$ cat src/rtl/scroll_ctrl_if.sv
// scroll_ctrl_if: message-memory, frame-shift and serializer handshake bundle
interface scroll_ctrl_if #(parameter int ADDR_W = 8);
    logic              mem_rd;
    logic [ADDR_W-1:0] mem_addr;
    logic [7:0]        mem_data;
    logic              shift_en;
    logic              shift_dir;
    logic [7:0]        shift_d;
    logic              upd_req;
    logic              upd_ack;

    modport master (
        output mem_rd, mem_addr, shift_en, shift_dir, shift_d, upd_req,
        input  mem_data, upd_ack
    );

    modport slave (
        input  mem_rd, mem_addr, shift_en, shift_dir, shift_d, upd_req,
        output mem_data, upd_ack
    );
endinterface

$ cat src/rtl/scroll_ctrl.sv
// scroll_ctrl: column sequencer feeding a scrolling-text frame register
module scroll_ctrl #(
    parameter int CLK_DIV = 1000000,
    parameter int ADDR_W  = 8,
    parameter int GAP     = 8
) (
    input  logic              clk,
    input  logic              rst_n,
    input  logic              start,
    input  logic              stop,
    input  logic              dir_in,
    input  logic [ADDR_W-1:0] msg_len,
    scroll_ctrl_if.master     bus,
    output logic              busy,
    output logic              wrap,
    output logic              overrun
);
    // pos must reach msg_len+GAP-1, which can exceed the address range
    localparam int PW = ADDR_W + $clog2(GAP + 2);
    localparam int CW = $clog2(CLK_DIV);

    typedef enum logic [2:0] {IDLE, READ, LATCH, SHIFT, UPDATE, WAIT_TICK} state_t;

    state_t            state_q, state_d;
    logic [PW-1:0]     pos_q, pos_d;
    logic [ADDR_W-1:0] len_q, len_d;
    logic [CW-1:0]     pre_q, pre_d;
    logic [7:0]        col_q, col_d;
    logic              dir_q, dir_d;
    logic              tick_pend_q, tick_pend_d;
    logic              stop_pend_q, stop_pend_d;
    logic              overrun_q, overrun_d;
    logic              idle, go, tick, data_col, last;
    logic [ADDR_W-1:0] addr;

    assign idle     = state_q == IDLE;
    assign go       = idle && start && msg_len != '0;
    assign tick     = !idle && pre_q == CW'(CLK_DIV - 1);
    assign data_col = pos_q < PW'(len_q);
    assign last     = pos_q == PW'(len_q) + PW'(GAP) - PW'(1);
    assign addr     = dir_q ? len_q - ADDR_W'(1) - pos_q[ADDR_W-1:0] : pos_q[ADDR_W-1:0];

    // state and datapath registers, synchronous active-low reset
    always_ff @(posedge clk) begin
        if (!rst_n) begin
            state_q     <= IDLE;
            pos_q       <= '0;
            len_q       <= '0;
            pre_q       <= '0;
            col_q       <= '0;
            dir_q       <= 1'b0;
            tick_pend_q <= 1'b0;
            stop_pend_q <= 1'b0;
            overrun_q   <= 1'b0;
        end else begin
            state_q     <= state_d;
            pos_q       <= pos_d;
            len_q       <= len_d;
            pre_q       <= pre_d;
            col_q       <= col_d;
            dir_q       <= dir_d;
            tick_pend_q <= tick_pend_d;
            stop_pend_q <= stop_pend_d;
            overrun_q   <= overrun_d;
        end
    end

    // next-state: one column per pass READ->LATCH->SHIFT->UPDATE, then wait for a tick
    always_comb begin
        state_d = state_q;
        case (state_q)
            IDLE:      state_d = go ? READ : IDLE;
            READ:      state_d = LATCH;
            LATCH:     state_d = SHIFT;
            SHIFT:     state_d = UPDATE;
            UPDATE:    state_d = bus.upd_ack ? (stop_pend_q ? IDLE : WAIT_TICK) : UPDATE;
            WAIT_TICK: state_d = (tick || tick_pend_q) ? READ : WAIT_TICK;
            default:   state_d = IDLE;
        endcase
    end

    // datapath: position, prescaler, pending tick/stop bookkeeping and column capture
    always_comb begin
        len_d       = go ? msg_len : len_q;
        dir_d       = go ? dir_in : dir_q;
        pos_d       = go ? '0 : state_q == SHIFT ? (last ? '0 : pos_q + PW'(1)) : pos_q;
        pre_d       = (idle || tick) ? '0 : pre_q + CW'(1);
        col_d       = state_q == LATCH ? (data_col ? bus.mem_data : 8'h00) : col_q;
        overrun_d   = go ? 1'b0 : overrun_q | (tick && tick_pend_q && state_q != WAIT_TICK);
        tick_pend_d = idle ? 1'b0 : state_q == WAIT_TICK ? tick && tick_pend_q : tick_pend_q | tick;
        stop_pend_d = !idle && state_d != IDLE && (stop || stop_pend_q);
    end

    // outputs decoded from the current state
    always_comb begin
        busy          = !idle;
        bus.mem_rd    = state_q == READ && data_col;
        bus.mem_addr  = bus.mem_rd ? addr : '0;
        bus.shift_en  = state_q == SHIFT;
        bus.shift_d   = col_q;
        bus.shift_dir = dir_q;
        bus.upd_req   = state_q == UPDATE;
        wrap          = state_q == SHIFT && last;
        overrun       = overrun_q;
    end
endmodule

$ cat src/flat_wrapper.sv
// flat-port wrapper written by rule: the top's interface ports become plain ports
module scroll_ctrl_flat 
#(
    parameter int CLK_DIV = 1000000,
    parameter int ADDR_W  = 8,
    parameter int GAP     = 8
)
  (clk, rst_n, start, stop, dir_in, msg_len, busy, wrap, overrun, bus_mem_rd, bus_mem_addr, bus_shift_en, bus_shift_dir, bus_shift_d, bus_upd_req, bus_mem_data, bus_upd_ack);
  scroll_ctrl_if #(.ADDR_W(ADDR_W)) bus_i ();
  input  logic clk;
  input  logic rst_n;
  input  logic start;
  input  logic stop;
  input  logic dir_in;
  input  logic [ADDR_W-1:0] msg_len;
  output logic busy;
  output logic wrap;
  output logic overrun;
  output wire logic [$bits(bus_i.mem_rd)-1:0] bus_mem_rd;
  output wire logic [$bits(bus_i.mem_addr)-1:0] bus_mem_addr;
  output wire logic [$bits(bus_i.shift_en)-1:0] bus_shift_en;
  output wire logic [$bits(bus_i.shift_dir)-1:0] bus_shift_dir;
  output wire logic [$bits(bus_i.shift_d)-1:0] bus_shift_d;
  output wire logic [$bits(bus_i.upd_req)-1:0] bus_upd_req;
  input wire logic [$bits(bus_i.mem_data)-1:0] bus_mem_data;
  input wire logic [$bits(bus_i.upd_ack)-1:0] bus_upd_ack;
  assign bus_mem_rd = bus_i.mem_rd;
  assign bus_mem_addr = bus_i.mem_addr;
  assign bus_shift_en = bus_i.shift_en;
  assign bus_shift_dir = bus_i.shift_dir;
  assign bus_shift_d = bus_i.shift_d;
  assign bus_upd_req = bus_i.upd_req;
  assign bus_i.mem_data = bus_mem_data;
  assign bus_i.upd_ack = bus_upd_ack;
  scroll_ctrl #(.CLK_DIV(CLK_DIV), .ADDR_W(ADDR_W), .GAP(GAP)) u_core (.clk(clk), .rst_n(rst_n), .start(start), .stop(stop), .dir_in(dir_in), .msg_len(msg_len), .bus(bus_i), .busy(busy), .wrap(wrap), .overrun(overrun));
endmodule
$ cat config.mk
export PLATFORM = asap7
export DESIGN_NAME = scroll_ctrl_flat
export DESIGN_NICKNAME = d
export VERILOG_FILES = /design/src/rtl/scroll_ctrl_if.sv /design/src/rtl/scroll_ctrl.sv /design/src/flat_wrapper.sv
export SDC_FILE = /design/constraint.sdc
export NUM_CORES = 1
export LEC_CHECK = 0
export BUFFER_PORTS_ARGS = -buffer_cell BUFx3_ASAP7_75t_R
export CAP_MARGIN = 0
export CORE_AREA = 1.5 1.5 12 12.2
export CORNER = WC
export CTS_BUF_LIST = BUFx8_ASAP7_75t_R
export CTS_CLUSTER_DIAMETER = 5
export DETAILED_ROUTE_END_ITERATION = 7
export DIE_AREA = 0 0 13.5 13.7
export PLACE_DENSITY_LB_ADDON = 0.25
export SETUP_SLACK_MARGIN = 50.0
export SYNTH_ARGS = -nofsm -noshare
export SYNTH_HDL_FRONTEND = slang
export SYNTH_SLANG_ARGS = --single-unit
export TNS_END_PERCENT = 5
$ cat constraint.sdc
# times in ps, capacitances in fF
create_clock -name clk -period 640 [get_ports clk]
set_input_delay 64 -clock clk [delete_from_list [all_inputs] [get_ports clk]]
set_output_delay 64 -clock clk [all_outputs]
set_load 1 [all_outputs]
# [After elaboration in Yosys (flattened, before gate mapping)]
# Index checks and enable logic that the tools add are counted.
[word_totals] reg_bits=55 word_cells=56 in_bits=22
[op_classes] eq_ne=8 mux=10 bitwise=3 n_lt_le_gt_ge=1 n_reduce_logical=19 n_addsub=6
[op_table] operator="two-way mux 8 bit" count=3
[op_table] operator="adder 20 x 1 -> 20 bit (second input constant)" count=1
[op_table] operator="== test 20 bit (second input constant)" count=1
[op_table] operator="case mux 3 bit (6 select lines)" count=1
[op_table] operator="adder 12 x 1 -> 12 bit (second input constant)" count=1
[op_table] operator="== test 12 bit" count=1
[op_table] operator="< comparator 12 x 8 -> 1 bit" count=1
[op_table] operator="two-way mux 12 bit" count=1
[op_table] operator="subtractor 12 x 1 -> 12 bit (second input constant)" count=1
[op_table] operator="adder 8 x 4 -> 9 bit (second input constant)" count=1
[op_table] operator="logical AND 1 bit" count=9
[op_table] operator="two-way mux 3 bit" count=3
[op_table] operator="nonzero test 8 bit" count=1
[op_table] operator="subtractor 8 x 1 -> 8 bit (second input constant)" count=1
[op_table] operator="subtractor 8 bit" count=1
[op_table] operator="== test 3 x 2 -> 1 bit (second input constant)" count=2
[op_table] operator="== test 3 bit (second input constant)" count=2
[op_table] operator="OR reduction 2 bit" count=3
[op_table] operator="== test 3 x 1 -> 1 bit (second input constant)" count=1
[op_table] operator="logical NOT 3 bit" count=1
[op_table] operator="logical OR 1 bit" count=3
[op_table] operator="inequality test 3 bit (second input constant)" count=1
[op_table] operator="nonzero test 3 bit" count=1
[op_table] operator="two-way mux 1 bit" count=2
[op_table] operator="other kinds (3)" count=4

# [Logic depth before layout (Yosys ltp)]
# Gate-level depths: netlist of run 1.
[depth] word_depth=9 depth_mapped=12 depth_no_buf=10

# [Worst setup path before layout of run 1]
# No wires, ideal clock.
[synth_path] kind="reg-to-output" start="register u_core.len_q[0]" end="output port bus_mem_addr[1]" path_slack_ps=43.7 arrival_time_ps=532.3 path_buffers=2 stages_incl_launch_ff=13 cell_sequence="DFFHQNx1 INVx1 AND2x2 FAx1 INVx1 MAJx2 MAJx2 AO21x1 AND3x1 AND4x1 BUFx2 OA211x2 BUFx2"
[synth_between] word_cells_on_any_way=6 cone_classes="add/sub: 2; order compare: 1; mux: 2; reduce/logical: 1"
[synth_lines] item="start: declaration" line_no="scroll_ctrl.sv:26" text="logic [ADDR_W-1:0] len_q, len_d;"
[synth_lines] item="start signal: assignment" line_no="scroll_ctrl.sv:58" text="len_q <= len_d;"
[synth_lines] item="< comparator 12 x 8 -> 1 bit" line_no="scroll_ctrl.sv:39" text="assign data_col = pos_q < PW'(len_q);"
[synth_lines] item="logical AND 1 bit" line_no="scroll_ctrl.sv:97" text="bus.mem_rd = state_q == READ && data_col;"
[synth_lines] item="via bus_mem_rd" line_no="flat_wrapper.sv:19" text="output wire logic [$bits(bus_i.mem_rd)-1:0] bus_mem_rd;"
[synth_lines] item="two-way mux 8 bit" line_no="scroll_ctrl.sv:98" text="bus.mem_addr = bus.mem_rd ? addr : '0;"
[synth_lines] item="end: declaration" line_no="flat_wrapper.sv:20" text="output wire logic [$bits(bus_i.mem_addr)-1:0] bus_mem_addr;"
# The timed path passes the listed nets, and every way through them passes these cells.

# [Worst setup path after layout of run 1]
[layout_path] start="register u_core.len_q[0]" end="output port bus_mem_addr[6]"
[layout_between] elab_chain_cells=4 word_cells_on_any_way=6 cone_classes="add/sub: 2; order compare: 1; mux: 2; reduce/logical: 1"
[layout_lines] item="subtractor 8 x 1 -> 8 bit" line_no="scroll_ctrl.sv:41" text="assign addr = dir_q ? len_q - ADDR_W'(1) - pos_q[ADDR_W-1:0] : pos_q[ADDR_W-1:0];"
[layout_lines] item="subtractor 8 bit" line_no="scroll_ctrl.sv:41"
[layout_lines] item="two-way mux 8 bit" line_no="scroll_ctrl.sv:41"
[layout_lines] item="two-way mux 8 bit *" line_no="scroll_ctrl.sv:98"
# Every way passes the cells marked *; elsewhere a longest branch is shown, timed or not.

==> results of run 1 <==
[layer usage]
layer	routed length [um]	GRT usage [%]	up-vias
M7	0	0	-
M6	0	0	0
M5	26	1.654	0
M4	77	2.135	28
M3	464	12.45	161
M2	411	15.03	1927
M1	-	-	1417
[power groups by stage]
stage / clock network [mW] / logic [mW] / registers (mW)
finish: 0.0463 / 0.0942 / 0.0999
global route: 0.0497 / 0.0986 / 0.100
CTS: 0.0473 / 0.0931 / 0.0997
detailed placement: 0 / 0.0883 / 0.103
global placement: 0 / 0.0876 / 0.103
floorplan: 0 / 0.0778 / 0.0997
[timing repair]
item,4_1_cts,5_1_grt
hold buffers,0,0
pin swaps,5,7
setup endpoints to repair,9,10
hold endpoints to repair,0,0
setup buffers,5,0
gates resized for setup,4,7
gates cloned,1,0
[worst paths after layout]
| kind | from | endpoint | slack, ps |
|---|---|---|---|
| max | u_core.len_q[0]$_SDFFE_PN0P_ | bus_mem_addr[6] | 10 |
| min | dir_in | u_core.bus.shift_dir$_SDFFE_PN0P_ | 41 |
| min reg2reg | u_core.pre_q[4]$_SDFF_PP0_ | u_core.pre_q[4]$_SDFF_PP0_ | 98 |
| max reg2reg | u_core.pre_q[0]$_SDFF_PP0_ | u_core.pre_q[19]$_SDFF_PP0_ | 89 |
[metrics by stage]
step	power [mW]	TNS [ps]	cells	setup WS [ps]	instance area, um2
2_1_floorplan	0.1775	0	387	51.22	48.11
3_3_place_gp	0.1902	0	489	44.08	52.78
3_5_place_dp	0.1908	0	489	29.86	52.78
4_1_cts	0.2401	0	503	11.06	54.38
5_1_grt	0.2487	-21.10	503	-6.698	54.53
6_report	0.2405	0	503	9.802	54.53
[flip-flops by register name, summed over array words and instances (netlist names)]
| register | flops |
|---|---|
| u_core.bus.shift_d | 8 |
| u_core.state_q | 3 |
| u_core.tick_pend_q | 1 |
| u_core.stop_pend_q | 1 |
| u_core.bus.shift_dir | 1 |
| u_core.pre_q | 20 |
| u_core.pos_q | 12 |
| u_core.overrun | 1 |
| u_core.len_q | 8 |
[kinds of logic after synthesis]
group | count (synthesis)
buf+inv | 69
fa+ha+maj | 6
simple gates | 160
flops | 55
xor+xnor | 25
compound gates | 72
[layout make-up]
class,count,area (um2),area share [%]
timing repair buffer,58,4.972,9.118
clock buffer,5,0.8748,1.604
clock inverter,3,0.1458,0.2674
tap,78,2.274,4.171
multi-input combinational,264,28.42,52.11
inverter,40,1.793,3.289
sequential,55,16.05,29.44
[cells in the final DEF (no fill, tap or decap), drive strengths merged]
| cell | instances |
|---|---|
| BUF | 63 |
| DFFHQN | 55 |
| AND3 | 43 |
| INV | 43 |
| AND2 | 27 |
| NAND2 | 23 |
| OR3 | 20 |
| AO21 | 19 |
| XNOR2 | 15 |
| AND4 | 15 |
| OA211 | 14 |
| OAI21 | 13 |
| XOR2 | 10 |
| OR4 | 9 |
| AO22 | 9 |
| OR2 | 7 |
| OR5 | 7 |
| OA21 | 6 |
| MAJ | 5 |
| NOR2 | 5 |
| AOI21 | 3 |
| AND5 | 2 |
| NOR3 | 2 |
| OA31 | 1 |
| AO211 | 1 |
| OA221 | 1 |
| NAND3 | 1 |
| AOI221 | 1 |
| AO31 | 1 |
| AO221 | 1 |
| AO32 | 1 |
| AOI211 | 1 |
| FA | 1 |
==> reports/metrics.csv, run 1 <==
stage,metric,value,unit
outcome,status,completed,
synthesis,Compound-Gate Fraction of Synth Area,17.70,%
synthesis,synth cell count leaders,"55 x DFFHQNx1, 43 x AND3x1, 40 x INVx1",
power,Psw,0.07702,mW
critical_path,crit path DAT,566,ps
cts,# clock sinks,55,
floorplan,die height,13.70,um
synthesis,number of synthesized register bits,55,
floorplan,FP Rows,39,
critical_path,Crit path largest cell delay,89,ps
critical_path,crit path max-delay cell type,DFFHQNx1,
final_layout,fillers,570,
hold_path,Hold/Removal Path Class,in -> reg,
routing,DRT antenna net count,0,
cts,Max Root-Sink Buffers,2,
final_layout,Final #Nets,447,
cts,Worst-path clk slew,27,ps
placed_design,Post-DP HPWL,734.2,um
synthesis,Yosys top cell area share,33.34,%
grt,vias in the first global route,3242,
critical_path,worst reg-to-reg path cell count,7,
synthesis,XOR/XNOR Fraction of Synth Area,8.336,%
synthesis,synthesized area per cell,0.1243,um2
final_layout,# diodes,0,
sta,final period utilization,98.47,%
critical_path,element type at the critical path end,output pin,
power,combinational group share of total power,39.2,%
power,P per Cell Area,4410,mW/mm2
synthesis,post-synthesis adder-cell area fraction,1.788,%
cts,TritonCTS buffer count,5,
synthesis,Gate Count Post-Synth,387,
critical_path,Levels on crit path,11,
synthesis,mapped cell area,48.10,um2
power,maximum VDD drop,0.001457,V
critical_path,CP most frequent cell,MAJx2,
floorplan,Placeable Area,110.3,um2
synthesis,Synthesized Nets,410,
grt,largest net degree at the start of global routing,26,
synthesis,yosys synthesis warning count,1,
sta,worst slew pin tran,166.5,ps
synthesis,synth unique cells,33,
routing,WL final,979,um
routing,Pre-antenna DRT Iters,4,
critical_path,Startpoint Class,register,
sta,fmax,1.587,GHz
critical_path,worst-path fanout max,5,
critical_path,CP Buf/Inv Count,3,
run,Max Cap Viol,0,
synthesis,sequential-to-total area share from yosys stat,33.34,%
routing,drt wl/cell,1.946,um
placed_design,RePlAce Congestion,0.5418,
sta,Final setup viols,0,
power,LEAKAGE,721.7,nW
synthesis,Synth area leaders,"DFFHQNx1 33%, AND3x1 7.8%, XNOR2x2 5.0%, AND2x2 4.9%, BUFx2 4.4%",
critical_path,Crit path max-delay family,simple AND/OR/NAND/NOR gates,
sta,Final Slew Violations,0,
floorplan,Die X,13.50,um
final_layout,share of layout cells above drive strength 1,37.65,%
grt,gr usage total,6.411,%
power,Switching Fraction,32.03,%
floorplan,num ports,45,
final_layout,synthesis-to-layout area growth,13.37,%
sta,hold_ws,41.36,ps
floorplan,Initial Util,43.60,%
cts,worst skew pair latency,71,ps
synthesis,"count leader, synth",DFFHQNx1,
synthesis,Simple-Gate Fraction of Synth Area,30.80,%
routing,via count,3533,
sta,RSZ-0062 raised after global routing,true,
routing,DR DRC count,0,
routing,drt via density,7.024,
synthesis,dominant synthesized flop cell,DFFHQNx1,
critical_path,critical path cell sequence,INVx2 -> AND2x4 -> FAx1 -> INVx1 -> MAJx2 -> MAJx2 -> AO21x1 -> AND3x2 -> AND4x2 -> OA31x2 -> BUFx3,
synthesis,"area leader, netlist",DFFHQNx1,
routing,drt initial violations,77,
critical_path,kind of critical path,reg -> out,
sta,Setup Skew,4.617,ps
critical_path,CP required,576,ps
synthesis,largest family of logic cells by synthesized area,simple AND/OR/NAND/NOR gates,
sta,Final Critical Period,630.2,ps
cts,CTS tree,built,
grt,first-pass GRT wire length,1560,um
grt,gr ovfl total,0,
cts,Root Buffer,BUFx8,
sta,max_slew headroom,47.98,%
power,Seq pwr share,41.6,%
floorplan,die area,185.0,um2
power,Pint,0.1627,mW
cts,htree depth,2,
placed_design,port buffer count,44,
hold_path,Worst Hold Depth,2,
power,share of power burned in the clock network,19.3,%
final_layout,final core utilization,49.43,%
sta,final hold viol count,0,
synthesis,async set-or-reset flop fraction in the synthesized netlist,0,%
Power figures use the tool's default switching activity.
==> run 2: changes to the inputs <==
- clock period: 640 -> 740 ps (I/O delays scaled with it)
==> reports/metrics.csv, run 2 (synthesis results as in run 1) <==
stage,metric,value,unit,change
routing,drt via density,7.117,,+1.3%
routing,WL final,954,um,-2.6%
critical_path,worst-path fanout max,5,,unchanged
run,Max Cap Viol,0,,unchanged
cts,TritonCTS buffer count,5,,unchanged
sta,RSZ-0062 raised after global routing,false,,
cts,worst skew pair latency,71,ps,about the same
final_layout,# diodes,0,,unchanged
critical_path,Startpoint Class,register,,
cts,Worst-path clk slew,27,ps,about the same
grt,gr usage total,6.027,%,-0.38 points
floorplan,die height,13.70,um,unchanged
outcome,status,completed,,
final_layout,final core utilization,48.90,%,-0.53 points
placed_design,port buffer count,44,,unchanged
floorplan,Initial Util,43.60,%,unchanged
cts,cts hold-fix bufs,0,,unchanged
sta,Final Critical Period,674.2,ps,
routing,via count,3516,,-0.48%
critical_path,reg2reg start,u_core.pre_q[0]$_SDFF_PP0_,,
sta,fmax,1.483,GHz,
critical_path,reg-to-reg endpoint,u_core.pre_q[19]$_SDFF_PP0_,,
routing,drt wl/cell,1.931,um,-0.78%
routing,drt initial violations,66,,-14%
grt,vias in the first global route,3142,,-3.1%
sta,final setup TNS,0,ps,unchanged
critical_path,kind of critical path,reg -> out,,
routing,DRT antenna net count,0,,unchanged
cts,CTS tree,built,,
floorplan,die area,185.0,um2,unchanged
power,maximum VDD drop,0.001377,V,-5.5%
cts,htree depth,2,,unchanged
hold_path,Hold/Removal Path Class,in -> reg,,
placed_design,RePlAce Congestion,0.5338,,-1.5%
hold_path,WHS Endpoint,u_core.bus.shift_dir$_SDFFE_PN0P_,,
routing,wl on M2,400,um,-2.7%
routing,Pre-antenna DRT Iters,4,,unchanged
sta,Final Slew Violations,0,,unchanged
sta,Setup Skew,4.472,ps,-0.1454 ps
cts,Root Buffer,BUFx8,,
power,P per Cell Area,3915,mW/mm2,-11%
final_layout,final instance area,53.95,um2,-1.1%
critical_path,crit path DAT,600,ps,+34 ps
final_layout,most frequent cells in the layout,"55 x DFFHQNx1, 44 x BUFx3, 42 x AND3x1",,
hold_path,Worst Hold Depth,2,,unchanged
critical_path,element type at the critical path end,output pin,,
final_layout,Reg with most FFs,u_core.pre_q,,
critical_path,flop-to-flop setup slack,156,ps,+67 ps
cts,Max Root-Sink Buffers,2,,unchanged
placed_design,Post-DP HPWL,713.8,um,-2.8%
floorplan,Die X,13.50,um,unchanged
sta,final hold viol count,0,,unchanged
grt,largest net degree at the start of global routing,26,,unchanged
final_layout,share of layout cells above drive strength 1,35.34,%,-2.3 points
final_layout,synthesis-to-layout area growth,12.16,%,
sta,Final setup viols,0,,unchanged
sta,final period utilization,91.11,%,
critical_path,CP required,666,ps,+90 ps
placed_design,"Cell Area, Placed",52.18,um2,-1.1%
routing,DR DRC count,0,,unchanged
cts,# clock sinks,55,,unchanged
floorplan,Placeable Area,110.3,um2,unchanged
final_layout,"most common cell after layout, fill and taps aside",DFFHQNx1,,
final_layout,Largest regs,"u_core.pre_q: 20 flops, u_core.pos_q: 12 flops",,
sta,worst slew pin tran,174.8,ps,+8.320 ps
grt,first-pass GRT wire length,1504,um,-3.6%
routing,M4 wire length,83,um,+7.8%
routing,M3 Wirelength,438,um,-5.6%
floorplan,num ports,45,,unchanged
critical_path,worst reg-to-reg path cell count,7,,unchanged
final_layout,max reg flops,20,,unchanged
hold_path,Hold Startpoint,dir_in,,
sta,max_slew headroom,45.38,%,-2.6 points
grt,gr ovfl total,0,,unchanged
power,LEAKAGE,707.5,nW,-2.0%
final_layout,Final #Nets,438,,-2.0%
floorplan,FP Rows,39,,unchanged
-- run 2: critical path, cell delays in order (launching register included) --
cell      delay [ps]
DFFHQNx1          99
INVx2             26
AND2x4            35
FAx1              33
INVx1             27
MAJx2             38
MAJx2             42
AO21x1            38
AND3x2            49
AND4x2            69
OA31x2            48
BUFx3             25
-- run 2: layer usage --
metal | vias up | share of wire, % | GRT usage (%)
M2 | 1911 | 42 | 14.75
M4 | 33 | 8.7 | 1.897
M1 | 1399 | - | -
M7 | - | 0 | 0
M3 | 173 | 46 | 11.09
M5 | 0 | 3.2 | 1.783
M6 | 0 | 0 | 0
-- run 2: repair_timing --
item	4_1_cts	5_1_grt
setup endpoints to repair	8	8
cloned	0	1
setup buffers	0	4
gates resized for setup	2	2
pin swaps	0	3
-- run 2: area by class of cell --
| type | count | area, um2 |
|---|---|---|
| clock buffers | 7 | 1.225 |
| clock inverters | 1 | 0.04374 |
| fillers | 562 | 56.37 |
| inverters | 40 | 1.764 |
| multi-input cells | 264 | 28.39 |
| flip-flops and latches | 55 | 16.04 |
| well taps | 78 | 2.274 |
| repair buffers | 49 | 4.214 |
-- run 2: worst max-delay path by stage --
stage / start / end / slack (ps) / depth (start not counted)
CTS: u_core.len_q[0]$_SDFFE_PN0P_ / bus_mem_addr[1] / 51 / 11
global route: u_core.len_q[0]$_SDFFE_PN0P_ / bus_mem_addr[6] / 49 / 11
global placement: u_core.len_q[0]$_SDFFE_PN0P_ / bus_mem_addr[1] / 112 / 11
floorplan: u_core.len_q[0]$_SDFFE_PN0P_ / bus_mem_addr[1] / 134 / 12
finish: u_core.len_q[0]$_SDFFE_PN0P_ / bus_mem_addr[6] / 66 / 11
detailed placement: u_core.len_q[0]$_SDFFE_PN0P_ / bus_mem_addr[1] / 101 / 11
-- run 2: through the flow --
| step | total power, mW | instances | hold WS, ps | worst slack [ps] |
|---|---|---|---|---|
| 3_5_place_dp | 0.1641 | 481 | 98.47 | 100.6 |
| 6_report | 0.2112 | 494 | 51.48 | 65.82 |
| 5_1_grt | 0.2185 | 494 | 49.88 | 49.10 |
| 2_1_floorplan | 0.1536 | 387 | 93.78 | 133.7 |
| 3_3_place_gp | 0.1638 | 481 | 96.79 | 112.2 |
| 4_1_cts | 0.2093 | 489 | 51.03 | 51.31 |
-- run 2: where the power goes --
| part | switching, mW | internal, mW | leakage [nW] |
|---|---|---|---|
| logic | 0.0362 | 0.0407 | 542 |
| clock network | 0.0215 | 0.0254 | 23.5 |
| registers | 0.00805 | 0.0787 | 142 |
==> run 3: changes to the inputs <==
- CORE_AREA: 1.5 1.5 12 12.2 -> 1.5 1.5 14 10.5
- DIE_AREA: 0 0 13.5 13.7 -> 0 0 15.5 12
- clock period: 740 -> 801 ps (I/O delays scaled with it)
==> reports/metrics.csv, run 3 (synthesis results as in run 1) <==
stage,metric,value,unit,change
final_layout,Final #Nets,432,,-1.4%
critical_path,critical path cell sequence,INVx1 -> AND2x2 -> FAx1 -> INVx1 -> MAJx2 -> MAJx2 -> AO21x1 -> AND3x1 -> AND4x2 -> OA31x2 -> BUFx3,,
final_layout,most frequent cells in the layout,"55 x DFFHQNx1, 44 x BUFx3, 43 x AND3x1",,
power,LEAKAGE,692.6,nW,-2.1%
final_layout,Reg with most FFs,u_core.pre_q,,
critical_path,kind of critical path,reg -> out,,
cts,worst skew pair latency,70,ps,about the same
cts,TritonCTS buffer count,5,,unchanged
final_layout,Finished Layout Cells,474,,-4.0%
final_layout,# diodes,0,,unchanged
routing,Pre-antenna DRT Iters,4,,unchanged
sta,Final Critical Period,710.1,ps,
grt,largest net degree at the start of global routing,26,,unchanged
cts,"Setup Fix Bufs, Post-CTS",0,,unchanged
routing,drt wl/cell,1.998,um,+3.5%
grt,gr ovfl total,0,,unchanged
grt,gr usage total,5.997,%,-0.030 points
floorplan,Initial Util,44.63,%,+1.0 points
cts,CTS tree,built,,
floorplan,die height,12,um,-12%
placed_design,Placed Cells,466,,-3.1%
final_layout,synthesis-to-layout area growth,9.731,%,
placed_design,port buffer count,44,,unchanged
critical_path,reg-to-reg endpoint,u_core.pre_q[19]$_SDFF_PP0_,,
grt,vias in the first global route,3062,,-2.5%
sta,final setup TNS,0,ps,unchanged
critical_path,reg2reg start,u_core.pre_q[0]$_SDFF_PP0_,,
placed_design,Post-DP HPWL,735.5,um,+3.0%
sta,Final setup viols,0,,unchanged
floorplan,num ports,45,,unchanged
routing,DR DRC count,0,,unchanged
critical_path,Critical Path Start,u_core.len_q[0]$_SDFFE_PN0P_,,
routing,WL final,947,um,-0.73%
sta,Setup Skew,4.176,ps,-0.2959 ps
run,Max Cap Viol,0,,unchanged
critical_path,crit path DAT,630,ps,+30 ps
grt,first-pass GRT wire length,1508,um,+0.27%
routing,via count,3520,,+0.11%
outcome,status,completed,,
final_layout,"most common cell after layout, fill and taps aside",DFFHQNx1,,
critical_path,flop-to-flop setup slack,218,ps,+62 ps
sta,RSZ-0062 raised after global routing,false,,
critical_path,element type at the critical path end,output pin,,
placed_design,"Cell Area, Placed",51.70,um2,-0.92%
floorplan,Die X,15.50,um,+15%
final_layout,fillers,570,,+1.4%
final_layout,share of layout cells above drive strength 1,34.15,%,-1.2 points
floorplan,die area,186.0,um2,+0.57%
final_layout,final instance area,52.78,um2,-2.2%
power,maximum VDD drop,0.001112,V,-19%
routing,DRT antenna net count,0,,unchanged
critical_path,Startpoint Class,register,,
hold_path,Hold/Removal Path Class,in -> reg,,
power,"Power, Total",0.1880,mW,-11%
cts,htree depth,2,,unchanged
critical_path,worst-path fanout max,9,,+4
sta,final worst slack,90.85,ps,+25.04 ps
placed_design,RePlAce Congestion,0.5481,,+2.7%
floorplan,Placeable Area,107.8,um2,-2.3%
cts,Root Buffer,BUFx8,,
final_layout,max reg flops,20,,unchanged
critical_path,Worst Setup EP,bus_mem_addr[6],,
final_layout,Largest regs,"u_core.pre_q: 20 flops, u_core.pos_q: 12 flops",,
sta,final period utilization,88.66,%,
critical_path,CP required,721,ps,+55 ps
sta,final hold viol count,0,,unchanged
routing,drt via density,7.426,,+4.3%
cts,Max Root-Sink Buffers,2,,unchanged
critical_path,crit path max-delay cell type,DFFHQNx1,,
floorplan,FP Rows,32,,-18%
sta,max_slew headroom,46.37,%,+0.99 points
cts,# clock sinks,55,,unchanged
power,P per Cell Area,3562,mW/mm2,-9.0%
routing,drt initial violations,61,,-7.6%
sta,fmax,1.408,GHz,
critical_path,worst reg-to-reg path cell count,7,,unchanged
sta,worst slew pin tran,171.6,ps,-3.173 ps
cts,Worst-path clk slew,29,ps,+2 ps
critical_path,Crit path largest cell delay,94,ps,-5 ps
sta,Final Slew Violations,0,,unchanged
placed_design,Post-Place Worst Slack,150.1,ps,+49.44 ps
==> run 3: area by class of cell <==
cell class / instances / area (um2) / area share [%]
Multi-Input combinational cell: 263 / 28.21 / 53.45
Timing Repair Buffer: 44 / 3.849 / 7.293
Sequential cell: 55 / 16.04 / 30.39
Clock inverter: 3 / 0.1895 / 0.3591
Tap cell: 64 / 1.866 / 3.536
Clock buffer: 5 / 0.8748 / 1.657
Inverter: 40 / 1.750 / 3.315
==> run 3: critical path, delay by kind of cell, from the launching register on <==
kind                       cells  cell delay (ps)
DFF                            1               94
AOI/OAI and AO/OA              2               87
buffers and inverters          3               96
adders and majority gates      3              116
and+or+nand+nor                3              163
==> run 3: where the power goes <==
group / leakage, nW / internal [mW] / switching (mW)
combinational: 532 / 0.0360 / 0.0333
sequential: 142 / 0.0727 / 0.00706
clock: 19.0 / 0.0177 / 0.0206
total: 693 / 0.126 / 0.0609
==> run 3: repair_timing <==
action / 4_1_cts / 5_1_grt
resized for setup: 0 / 1
setup endpoints to repair: 0 / 6
hold buffers: 0 / 0
==> run 3: metrics by stage <==
step	hold WS, ps	utilization [%]
final	57.77	48.97
after global routing	56.06	48.97
after CTS	56.41	48.96
after detailed placement	97.13	47.97
after global placement	96.48	47.97
after floorplan	93.78	-
==> run 3: how the worst min path moves through the flow <==
stage | slack [ps] | cells past startpoint | startpoint | end
global route | 56 | 2 | msg_len[3] | u_core.len_q[3]$_SDFFE_PN0P_
finish | 58 | 2 | msg_len[3] | u_core.len_q[3]$_SDFFE_PN0P_
CTS | 56 | 2 | msg_len[3] | u_core.len_q[3]$_SDFFE_PN0P_
floorplan | 94 | 2 | u_core.pre_q[4]$_SDFF_PP0_ | u_core.pre_q[4]$_SDFF_PP0_
detailed placement | 97 | 2 | u_core.pre_q[4]$_SDFF_PP0_ | u_core.pre_q[4]$_SDFF_PP0_
global placement | 96 | 2 | u_core.pre_q[4]$_SDFF_PP0_ | u_core.pre_q[4]$_SDFF_PP0_
==> run 3: metal layers <==
metal | up-vias | wire (um) | global-route usage [%] | part of all wire (%)
M1 | 1384 | - | - | -
M2 | 1913 | 441 | 15.95 | 47
M3 | 195 | 399 | 10.23 | 42
M4 | 28 | 85 | 2.062 | 9.0
M5 | 0 | 22 | 1.062 | 2.3
M6 | 0 | 0 | 0 | 0
M7 | - | 0 | 0 | 0
